$ cat src/rtl/x_shift_reg_cfg.sv
// Parametrised multi-lane shift register with clock enable, direction, parallel load and fill counter.
// Optional rotate mode (i_rot port and logic) is built only when X_SHIFT_ROTATE_EN is defined.
module x_shift_reg_cfg #(
  parameter int WIDTH = 1,
  parameter int DEPTH = 32,
  parameter int CW    = $clog2(DEPTH + 1)
) (
  input  logic                   i_clk,
  input  logic                   i_rst,
  input  logic                   i_en,
  input  logic                   i_dir,
  input  logic [WIDTH-1:0]       i_in,
  input  logic                   i_load,
  input  logic [WIDTH*DEPTH-1:0] i_data,
`ifdef X_SHIFT_ROTATE_EN
  input  logic                   i_rot,
`endif
  output logic [WIDTH*DEPTH-1:0] o_data,
  output logic [WIDTH-1:0]       o_msb,
  output logic [WIDTH-1:0]       o_lsb,
  output logic [CW-1:0]          o_count,
  output logic                   o_full
);

  logic [WIDTH-1:0] stage_reg  [DEPTH];
  logic [WIDTH-1:0] stage_next [DEPTH];
  logic [WIDTH-1:0] up_src     [DEPTH];
  logic [WIDTH-1:0] dn_src     [DEPTH];
  logic [CW-1:0]    count_reg, count_next;
  logic             full_reg;
  logic             rot_en;

`ifdef X_SHIFT_ROTATE_EN
  assign rot_en = i_rot;
`else
  assign rot_en = 1'b0;
`endif

  // End stages take i_in on a shift, or the opposite end stage on a rotate.
  for (genvar gi = 0; gi < DEPTH; gi++) begin : g_stage
    if (gi == 0) begin : g_up_first
      assign up_src[gi] = rot_en ? stage_reg[DEPTH-1] : i_in;
    end else begin : g_up_rest
      assign up_src[gi] = stage_reg[gi-1];
    end

    if (gi == DEPTH - 1) begin : g_dn_last
      assign dn_src[gi] = rot_en ? stage_reg[0] : i_in;
    end else begin : g_dn_rest
      assign dn_src[gi] = stage_reg[gi+1];
    end

    assign stage_next[gi] = i_load ? i_data[gi*WIDTH +: WIDTH] :
                            i_en   ? (i_dir ? dn_src[gi] : up_src[gi]) :
                                     stage_reg[gi];

    assign o_data[gi*WIDTH +: WIDTH] = stage_reg[gi];
  end

  always_comb begin
    count_next = count_reg;
    if (i_load) begin
      count_next = CW'(DEPTH);
    end else if (i_en && !rot_en && (count_reg != CW'(DEPTH))) begin
      count_next = count_reg + 1'b1;
    end
  end

  always_ff @(posedge i_clk) begin
    if (i_rst) begin
      for (int i = 0; i < DEPTH; i++) begin
        stage_reg[i] <= '0;
      end
      count_reg <= '0;
      full_reg  <= 1'b0;
    end else begin
      stage_reg <= stage_next;
      count_reg <= count_next;
      // Count only moves up or reloads to DEPTH, so full is sticky until reset.
      full_reg  <= (count_next == CW'(DEPTH));
    end
  end

  assign o_msb   = stage_reg[DEPTH-1];
  assign o_lsb   = stage_reg[0];
  assign o_count = count_reg;
  assign o_full  = full_reg;

endmodule

$ cat config.mk
export PLATFORM = asap7
export DESIGN_NAME = x_shift_reg_cfg
export DESIGN_NICKNAME = d
export VERILOG_FILES = /design/src/rtl/x_shift_reg_cfg.sv
export SDC_FILE = /design/constraint.sdc
export NUM_CORES = 1
export LEC_CHECK = 0
export ABC_AREA = 1
export BUFFER_PORTS_ARGS = -buffer_cell BUFx2_ASAP7_75t_R
export CAP_MARGIN = 25
export CELL_PAD_IN_SITES_DETAIL_PLACEMENT = 0
export CELL_PAD_IN_SITES_GLOBAL_PLACEMENT = 1
export CORE_MARGIN = 0.75
export CORE_UTILIZATION = 25
export CORNER = TC
export CTS_BUF_LIST = BUFx8_ASAP7_75t_R
export DETAILED_ROUTE_END_ITERATION = 7
export PLACE_DENSITY_LB_ADDON = 0.1
export SYNTH_ARGS = -nofsm -noshare
export SYNTH_HDL_FRONTEND = slang
export SYNTH_SLANG_ARGS = --single-unit
$ cat constraint.sdc
# times in ps, capacitances in fF
create_clock -name i_clk -period 270 [get_ports i_clk]
set_clock_uncertainty 15 [all_clocks]
set_input_delay 0 -clock i_clk [delete_from_list [all_inputs] [get_ports i_clk]]
set_output_delay 0 -clock i_clk [all_outputs]
set_load 1 [all_outputs]
# ---- After elaboration in Yosys (flattened, before gate mapping)
# Index checks and enable logic that the tools add are counted.
# W data, S select, Z words.
dict set report totals {
  output_inout_bits 41
  wordCells 137
  inputBits 38
  reg_bits 39
}
dict set report classes {
  n_addsub 1
  eq_ne 2
  muxes 98
  n_reduce_logical 2
}
# cell count
set ops {}
lappend ops {{$mux W1} 96}
lappend ops {{$mux W6} 2}
lappend ops {{$add A6 B1 Y6 const B} 1}
lappend ops {{$eq A6 B6 Y1 const B} 1}
lappend ops {{$ne A6 B6 Y1 const B} 1}
lappend ops {{$reduce_bool A2 Y1} 1}
lappend ops {{$logic_and A1 B1 Y1} 1}

# ---- Logic depth before layout (Yosys ltp)
# Gate-level depths: netlist of the first run.
dict set report logic_depth {
  ltp_word 5
  ltp_mapped 9
}

# ---- Least setup slack after synthesis of the first run
# Ideal clock, no wire load.
dict set report synth_path {
  path_kind {register -> register}
  startpoint {reg count_reg[4] (netlist: o_count[4])}
  endpoint {reg full_reg (netlist: o_full)}
  period_less_slack_ps 244.6
  stages_incl_launch_ff 8
  setup_ps 20.6
  arrival_time_ps 209.0
  slack_ps 25.4
  n_path_buf 0
  path_cell_list {DFFHQNx1 NAND2x1 NOR2x2 AOI21x1 NAND2x1 OAI21x1 OAI21x1 NOR3x2}
}
dict set report synth_via {
  elab_chain_cells 5
}
# item line_no
set synth_lines {}
lappend synth_lines {{from (decl)} 29} ;# logic [CW-1:0] count_reg, count_next;
lappend synth_lines {{from (signal assigned)} 78} ;# count_reg <= count_next;
lappend synth_lines {{branches (longest 2 deep; another with $add A6 B1 Y6)} --}
lappend synth_lines {{$mux W6 *} 64} ;# end else if (i_en && !rot_en && (count_reg != CW'(DEPTH))) begin
lappend synth_lines {{$mux W6 *} 62} ;# if (i_load) begin
lappend synth_lines {{$eq A6 B6 Y1 *} 80} ;# full_reg <= (count_next == CW'(DEPTH));
lappend synth_lines {{to (signal assigned)} 80}
lappend synth_lines {{to (decl)} 30} ;# logic full_reg;
# Mark *: on every way between the ends.
# A chain may end at the register's enable or synchronous reset.

# ---- Worst setup path in the final report of the first run
dict set report layout_path {
  startpoint {reg count_reg[0] (netlist: o_count[0])}
  endpoint {reg full_reg (netlist: o_full)}
}
# Same word-level chain as after synthesis.

==> results of run 1 <==
-- layout by cell type (no fill, tap or decap) --
cell type | netlist | layout
BUFx2 | 20 | 150
OA21x2 | 74 | 74
INVx1 | 42 | 43
DFFHQNx1 | 39 | 39
AO22x1 | 27 | 27
AOI21x1 | 14 | 14
BUFx3 | 2 | 13
NAND2x1 | 12 | 12
NOR2x1 | 12 | 12
AO21x1 | 9 | 9
OAI21x1 | 6 | 6
BUFx8 | 0 | 5
INVx2 | 4 | 4
OR3x1 | 3 | 3
AND2x2 | 3 | 3
NAND3x1 | 2 | 2
NAND2x2 | 2 | 2
AOI22x1 | 2 | 2
BUFx6f | 2 | 2
OR4x1 | 1 | 1
NOR2x2 | 1 | 1
INVx3 | 1 | 1
XNOR2x2 | 1 | 1
OA211x2 | 1 | 1
XOR2x2 | 1 | 1
AND4x1 | 1 | 1
NAND3x2 | 1 | 1
NOR3x2 | 1 | 1
NOR3x1 | 1 | 1
-- worst reg2reg max path, delay by kind of cell, from the launching register on --
kind,cells,stage delay [ps]
and+or+nand+nor,5,109
DFF,1,70
AOI/OAI and AO/OA,2,54
-- state kept, by name, indices dropped and copies added, names as in the netlist --
signal / count
o_count: 6
o_data: 30
o_full: 1
o_lsb: 1
o_msb: 1
-- per-stage QoR --
step	area [µm²]	hold slack, ps	power [mW]
finish	48.58	1.013	0.4317
global route	48.58	0.8955	0.4488
CTS	48.58	0.4671	0.4370
detailed placement	42.41	13.55	0.2984
global placement	42.41	13.73	0.2988
floorplan	34.72	-6.443	0.2688
-- metal layers --
metal / GRT usage / wire, µm
M2: 0.1429 / 392
M3: 0.1306 / 440
M4: 0.01732 / 46
M5: 0.02713 / 40
M6: 0 / 0
M7: 0 / 0
-- power by group through the flow --
stage | Sequential [mW] | Clock, mW | Combinational, mW
after floorplan | 0.193 | 0 | 0.0760
after global placement | 0.194 | 0 | 0.105
after detailed placement | 0.194 | 0 | 0.105
after CTS | 0.189 | 0.126 | 0.123
after global routing | 0.189 | 0.132 | 0.128
final | 0.188 | 0.122 | 0.121
-- area by class of cell --
| type | count | area, µm² | share of cell area |
|---|---|---|---|
| multi-input cells | 175 | 19.27 | 0.3968 |
| clock buffers | 5 | 0.8748 | 0.01801 |
| repair buffers | 165 | 12.36 | 0.2545 |
| inverters | 47 | 2.143 | 0.04412 |
| clock inverters | 1 | 0.04374 | 0.0009004 |
| well taps | 86 | 2.508 | 0.05162 |
| flip-flops and latches | 39 | 11.37 | 0.2341 |
-- worst max path at each step --
| stage | from | end | slack, ps | cells after the start |
|---|---|---|---|---|
| global placement | o_count[0]$_SDFF_PP0_ | o_full$_SDFF_PP0_ | 22 | 7 |
| global route | o_count[0]$_SDFF_PP0_ | o_full$_SDFF_PP0_ | 7 | 7 |
| floorplan | o_count[4]$_SDFF_PP0_ | o_full$_SDFF_PP0_ | 25 | 7 |
| finish | o_count[0]$_SDFF_PP0_ | o_full$_SDFF_PP0_ | 16 | 7 |
| detailed placement | o_count[0]$_SDFF_PP0_ | o_full$_SDFF_PP0_ | 19 | 7 |
| CTS | o_count[0]$_SDFF_PP0_ | o_full$_SDFF_PP0_ | 18 | 7 |
-- cell families (layout without fill, tap and decap cells) --
logic type / count (synthesis) / in the layout / synth area share
compound gates: 133 / 133 / 0.4213
simple gates: 40 / 40 / 0.1247
buf+inv: 71 / 218 / 0.1172
flops: 39 / 39 / 0.3276
xor+xnor: 2 / 2 / 0.009240
==> results.yml, run 1 <==
outcome:
  status: "finished clean"
synthesis:
  syn_area_um2: 34.72
  syn-num-nets: 323
  async_flop_share: 0
  yosysMostFrequentCell: "OA21x2"
  ys_ff_latch: 39
  dominantRegCellSynth: "DFFHQNx1"
  yosysSeqAreaShare: 0.3276
  synth_area_per_cell_um2: 0.1218
  yosysTopAreaCellShare: 0.3276
  synth_warnings: 1
  synthTopCellsByCount: "OA21x2 (74), INVx1 (42), DFFHQNx1 (39)"
  synthDistinctLibCells: 28
  yosys-top-cells-area: "DFFHQNx1 (33%), OA21x2 (22%), AO22x1 (10%), INVx1 (5.3%), AOI21x1 (4.7%)"
  synth_largest_area_cell: "DFFHQNx1"
  syn_inst: 285
routing:
  avgRoutedWirePerCell_um: 1.774
  route.detailed.drc: 0
  num_vias: 3049
  dr.pass1.iters: 2
  drt_iter0_drc: 13
  wirelength_um: 919
  avgViaCountPerCell: 5.886
  postRouteAntennaNets: 0
sta:
  period_share: 0.9402
  maxSlewHeadroom: 0.6659
  max_slew.worst_pin.slew_ps: 106.9
  setup_viol: 0
  final_max_slew_viol_count: 0
  post-route-min-period_ps: 253.8
  rsz0062_at_grt: "false"
  fin_ws_ps: 16.16
  hold_viol_final: 0
  fmax_mhz: 3939
  setup_tns_ps: 0
setup_path:
  path_cells: "NAND2x2 -> NOR2x2 -> AOI21x1 -> NAND2x1 -> AND2x2 -> OAI21x1 -> NOR3x2"
  slowest_stage: "DFFHQNx1"
  r2r-end: "o_full$_SDFF_PP0_"
  cp.arrival_ps: 281
  crit_buf_inv: 0
  worst_setup_path_start_kind: "flip-flop"
  slowest_delay_ps: 70
  cp-end-kind: "flip-flop"
  worstSetupPathType: "flip-flop to flip-flop"
  r2r-start: "o_count[0]$_SDFF_PP0_"
  worstPathRequired_ps: 298
  rr_worst_depth: 7
  reg2reg_slack_ps: 16
  cp_max_fo: 5
  crit_family: "simple AND/OR/NAND/NOR gates"
die:
  die-height_um: 13.28
  io_pins: 79
  die_x_um: 13.28
  core_area_um2: 136.7
  dieArea_um2: 176.4
  rows: 43
  start_util: 0.2540
min_path:
  hold_class: "input port to flip-flop"
  min_from: "i_load"
  holdPathEnd: "o_data[25]$_SDFFE_PP0P_"
  hold_depth: 3
place:
  place_ws_ps: 18.79
  gp_congestion: 0.5082
  io_buffer_count: 78
  dp.cells: 440
  dpl.hpwl_um: 651.3
pwr:
  p_sw_frac: 0.2773
  peakVddDrop_v: 0.002804
  p_comb_frac: 0.280
  p_int_mw: 0.3119
  p_sw_mw: 0.1197
  leakagePower_nw: 42.76
  seq_power_share: 0.437
  p_clk_frac: 0.283
  p_per_area_nw_per_um2: 8886
clock_tree:
  cts_tree: "done"
  cts_max_path_buffers: 2
  cts_resized: 0
  cts_made_buffers: 5
  hold_buffers: 72
  post-cts-setup-buffers: 0
  clock-root-buffer: "BUFx8"
  h-tree-depth: 2
  numClockSinks: 39
  clkTransAtPathRegs_ps: 15
  clk-insertion-delay-late_ps: 48
grt:
  first_global_vias: 3155
  grtUsageTotal: 0.06513
  grt_start_max_net_pins: 35
  grt_pass1_wl_um: 1448
  grt_overflow: 0
finish:
  finalCoreUtilization: 0.3555
  layout-drive-gt1-share: 0.6019
  nNetsFinal: 471
  diodes: 0
  nFillCells: 775
  syn2layout_area_growth_pct: 39.94
  instances_no_fill: 518
job:
  cap_violations: 0
(Power assumes the default switching activity.)
==> run 2: changes to the inputs <==
ABC_AREA = 0   (was 1)
==> results.yml, run 2 <==
outcome:
  status: "finished clean"
sta:
  rsz0062_at_grt: "false"
  setup_tns_ps: 0
  hold_viol_final: 0
  final_max_slew_viol_count: 0
  maxSlewHeadroom: 0.6360
  max_slew.worst_pin.slew_ps: 116.5
  post-route-min-period_ps: 209.1
  fin_hold_ws_ps: 1.442
  fmax_mhz: 4781
  period_share: 0.7746
  setup_viol: 0
finish:
  layout-drive-gt1-share: 0.5417
  instances_no_fill: 518
  finalCoreUtilization: 0.3472
  final_cell_mix: "BUFx2 (146), OA211x2 (63), INVx1 (44)"
  nNetsFinal: 469
  final_common_cell: "BUFx2"
  diodes: 0
  largest_reg_flops: 30
  syn2layout_area_growth_pct: 35.24
  finalInstanceArea_um2: 47.68
routing:
  num_vias: 3102
  postRouteAntennaNets: 0
  route.detailed.drc: 0
  dr.pass1.iters: 3
  avgViaCountPerCell: 5.988
  wirelength_um: 848
  routed-wl-m4_um: 58
  wl_m2_um: 370
  drt_iter0_drc: 16
  avgRoutedWirePerCell_um: 1.637
  dr_wl_m3_um: 390
grt:
  grt_start_max_net_pins: 70
  grt_overflow: 0
  grt_pass1_wl_um: 1395
  grtUsageTotal: 0.06004
  first_global_vias: 3178
setup_path:
  cp.arrival_ps: 239
  cp-end-kind: "flip-flop"
  cp_max_fo: 6
  r2r-end: "o_count[5]$_SDFF_PP0_"
  rr_worst_depth: 4
  worstPathRequired_ps: 300
  worstSetupPathType: "flip-flop to flip-flop"
  reg2reg_slack_ps: 61
  r2r-start: "o_count[0]$_SDFF_PP0_"
  worst_setup_path_start_kind: "flip-flop"
pwr:
  peakVddDrop_v: 0.003487
  leakagePower_nw: 39.23
  p_per_area_nw_per_um2: 9770
clock_tree:
  h-tree-depth: 2
  cts_resized: 0
  clk-insertion-delay-late_ps: 48
  cts_tree: "done"
  clock-root-buffer: "BUFx8"
  cts_max_path_buffers: 2
  clkTransAtPathRegs_ps: 16
  cts_made_buffers: 5
  numClockSinks: 39
synthesis:
  syn-num-nets: 336
  syn_inst: 298
  yosys-top-cells-area: "DFFHQNx1 (32%), OA211x2 (21%), NAND2x1 (8.7%), NOR2x1 (8.2%), OR3x1 (7.9%)"
  dominantRegCellSynth: "DFFHQNx1"
  ys_ff_latch: 39
  yosysMostFrequentCell: "OA211x2"
  synth_area_per_cell_um2: 0.1183
  synthTopCellsByCount: "OA211x2 (63), INVx1 (43), DFFHQNx1 (39)"
  yosysSeqAreaShare: 0.3226
  syn_area_um2: 35.25
  synth_largest_area_cell: "DFFHQNx1"
  async_flop_share: 0
  synth_warnings: 1
  synthDistinctLibCells: 24
  yosysTopAreaCellShare: 0.3226
min_path:
  min_from: "i_data[3]"
  holdPathEnd: "o_data[3]$_SDFFE_PP0P_"
  hold_depth: 4
  hold_class: "input port to flip-flop"
die:
  io_pins: 79
  core_area_um2: 137.3
  die-height_um: 13.38
  rows: 43
  dieArea_um2: 178.9
  start_util: 0.2568
  die_x_um: 13.38
place:
  dpl.hpwl_um: 569.7
  io_buffer_count: 78
  dpl-instance-area_um2: 41.45
  gp_congestion: 0.5085
  dp.cells: 442
job:
  cap_violations: 0
==> run 2: routing by layer <==
| layer | vias up | GRT usage | part of all wire |
|---|---|---|---|
| M7 | - | 0 | 0 |
| M6 | 0 | 0 | 0 |
| M5 | 0 | 0.01713 | 0.033 |
| M4 | 47 | 0.01858 | 0.068 |
| M3 | 150 | 0.1170 | 0.46 |
| M2 | 1633 | 0.1395 | 0.44 |
| M1 | 1272 | - | - |
==> run 2: area by class of cell <==
| class | count | area (µm²) |
|---|---|---|
| Clock buffer | 7 | 1.225 |
| Clock inverter | 1 | 0.04374 |
| Fill cell | 748 | 89.62 |
| Inverter | 43 | 1.881 |
| Multi-Input combinational cell | 190 | 19.13 |
| Sequential cell | 39 | 11.37 |
| Tap cell | 86 | 2.508 |
| Timing Repair Buffer | 152 | 11.52 |
==> run 2: metrics by stage <==
stage	setup WS [ps]	total power, mW
6_report	60.85	0.4658
5_1_grt	55.69	0.4834
3_3_place_gp	59.98	0.3079
4_1_cts	62.26	0.4713
2_1_floorplan	66.73	0.2813
3_5_place_dp	61.19	0.3070
==> run 2: worst max path at each step <==
stage	depth (start not counted)	start	slack [ps]	to
floorplan	4	o_count[2]$_SDFF_PP0_	67	o_full$_SDFF_PP0_
global placement	4	o_count[0]$_SDFF_PP0_	60	o_count[5]$_SDFF_PP0_
detailed placement	4	o_count[2]$_SDFF_PP0_	61	o_full$_SDFF_PP0_
CTS	4	o_count[4]$_SDFF_PP0_	62	o_count[5]$_SDFF_PP0_
global route	4	o_count[0]$_SDFF_PP0_	56	o_count[5]$_SDFF_PP0_
finish	4	o_count[0]$_SDFF_PP0_	61	o_count[5]$_SDFF_PP0_
==> run 2: repair_timing <==
action	4_1_cts	5_1_grt
hold buffers	67	1
hold endpoints to repair	38	1
setup buffers	0	0
==> run 2: worst max-delay path, stage by stage, from the launching register on <==
cell and delay (ps):
DFFHQNx1 71, NOR2x1 30, NAND3x1 27, XNOR2x2 39, OA21x2 23
==> run 2: report_power, final <==
part | switching, mW | internal (mW) | leakage [nW]
Combinational | 0.0504 | 0.0706 | 28.7
Sequential | 0.0124 | 0.184 | 8.84
Clock | 0.0602 | 0.0884 | 1.70
Total | 0.123 | 0.343 | 39.2
==> run 2: cell families (layout without fill, tap and decap cells) <==
kind of cell              count (synthesis)  in the layout  synth area share
DFF                                      39             39            0.3226
buffers and inverters                    69            203            0.1348
AOI/OAI and AO/OA                        71             71            0.2333
and+or+nand+nor                         115            115            0.2911
xor gates and xnor gates                  4              4           0.01820
==> run 3: changes to the inputs <==
clock period = 170 ps   (was 270 ps; I/O delays follow)
==> results.yml, run 3 (same netlist as run 2, synthesis figures left out) <==
outcome:
  status: "finished with violations"
  violations: "negative setup slack"
sta:
  final_max_slew_viol_count: 0
  max_slew.worst_pin.slew_ps: 59.01
  post-route-min-period_ps: 200.5
  hold_viol_final: 0
  setup_viol: 70
  rsz0062_at_grt: "true"
  maxSlewHeadroom: 0.8156
  fmax_mhz: 4988
  period_share: 1.179
  fin_ws_ps: -30.50
setup_path:
  slowest_stage: "DFFHQNx1"
  cp-end-kind: "flip-flop"
  cp.arrival_ps: 232
  worst_setup_path_start_kind: "flip-flop"
  cp_max_fo: 5
  crit_start: "o_count[0]$_SDFF_PP0_"
  path_cells: "NOR2x1 -> AND3x1 -> XNOR2x2 -> AND2x2"
  slowest_delay_ps: 66
  worstPathRequired_ps: 201
  r2r-start: "o_count[0]$_SDFF_PP0_"
  worstSetupPathType: "flip-flop to flip-flop"
finish:
  diodes: 0
  nFillCells: 787
  multi_input_area_um2: 19.13
  largest_reg_flops: 30
  layout-drive-gt1-share: 0.6383
  final_common_cell: "BUFx2"
  finalCoreUtilization: 0.4212
  syn2layout_area_growth_pct: 64.02
  final_cell_mix: "BUFx2 (118), BUFx3 (102), OA211x2 (63)"
  nNetsFinal: 567
  regArea_um2: 11.37
pwr:
  p_per_area_nw_per_um2: 13490
  leakagePower_nw: 56.24
  total_power_mw: 0.7801
  peakVddDrop_v: 0.004839
clock_tree:
  h-tree-depth: 2
  numClockSinks: 39
  cts_made_buffers: 5
  clk-insertion-delay-late_ps: 49
  cts_max_path_buffers: 2
  clkTransAtPathRegs_ps: 16
  cts_tree: "done"
  clock-root-buffer: "BUFx8"
die:
  rows: 43
  io_pins: 79
  die_x_um: 13.38
  start_util: 0.2568
  die-height_um: 13.38
  core_area_um2: 137.3
  dieArea_um2: 178.9
grt:
  grt_pass1_wl_um: 1548
  first_global_vias: 3551
  grt_overflow: 0
  grtUsageTotal: 0.06753
  grt_start_max_net_pins: 34
routing:
  dr.pass1.iters: 4
  postRouteAntennaNets: 0
  drt_iter0_drc: 62
  avgViaCountPerCell: 5.757
  avgRoutedWirePerCell_um: 1.537
  num_vias: 3535
  route.detailed.drc: 0
  wirelength_um: 944
min_path:
  min_from: "i_rst"
  hold_class: "input port to flip-flop"
place:
  io_buffer_count: 78
  dpl.hpwl_um: 631.2
  gp_congestion: 0.5212
job:
  cap_violations: 0
-- run 3: power breakdown --
group          total (mW)  internal (mW)  switching [mW]
Sequential          0.309          0.292          0.0171
Clock               0.198          0.102          0.0961
Combinational       0.273          0.174          0.0989
-- run 3: through the flow --
stage | TNS, ps | worst slack (ps) | instance area [µm²] | instances | hold WS (ps)
6_report | -1072 | -30.50 | 57.82 | 614 | 1.299
4_1_cts | -1179 | -29.96 | 56.59 | 606 | 0.09887
5_1_grt | -1505 | -35.97 | 57.82 | 614 | 0.2611
2_1_floorplan | -708.4 | -32.46 | 35.25 | 298 | -17.76
3_3_place_gp | -857.4 | -35.75 | 47.34 | 508 | 7.425
3_5_place_dp | -853.4 | -37.13 | 47.34 | 508 | 8.068
-- run 3: final cells by class --
type | instances | area share
well taps | 86 | 0.04337
clock buffers | 5 | 0.01513
flip-flops and latches | 39 | 0.1967
multi-input cells | 190 | 0.3308
inverters | 43 | 0.03454
repair buffers | 250 | 0.3787
clock inverters | 1 | 0.0007564
-- run 3: path summary, 6_finish.rpt --
| check | to | slack [ps] | cells after the start |
|---|---|---|---|
| worst max-delay path | o_count[3]$_SDFF_PP0_ | -31 | 4 |
| worst min-delay path | o_lsb$_SDFFE_PP0P_ | 1 | 5 |
| worst max register to register | o_count[3]$_SDFF_PP0_ | -31 | 4 |
| worst min register to register | o_lsb$_SDFFE_PP0P_ | 73 | 3 |
-- run 3: repair_timing --
action / 4_1_cts / 5_1_grt
resized for setup: 56 / 13
hold endpoints to repair: 37 / 0
pin swaps: 34 / 14
endpoints found under the setup margin: 72 / 77
hold buffers: 79 / 0
setup buffers: 14 / 8
-- run 3: worst max-delay path, delay by kind of cell, from the launching register on --
| kind | cells | cell delay (ps) |
|---|---|---|
| AND/OR/NAND/NOR | 3 | 79 |
| flip-flops | 1 | 66 |
| XOR/XNOR | 1 | 37 |
-- run 3: per-layer routing --
metal | global-route usage | share of wire | wire, µm | vias up
M3 | 0.1275 | 0.46 | 432 | 135
M2 | 0.1529 | 0.44 | 414 | 1889
M1 | - | - | - | 1466
M4 | 0.02395 | 0.063 | 59 | 45
M6 | 0 | 0 | 0 | 0
M5 | 0.02628 | 0.039 | 37 | 0
M7 | 0 | 0 | 0 | -
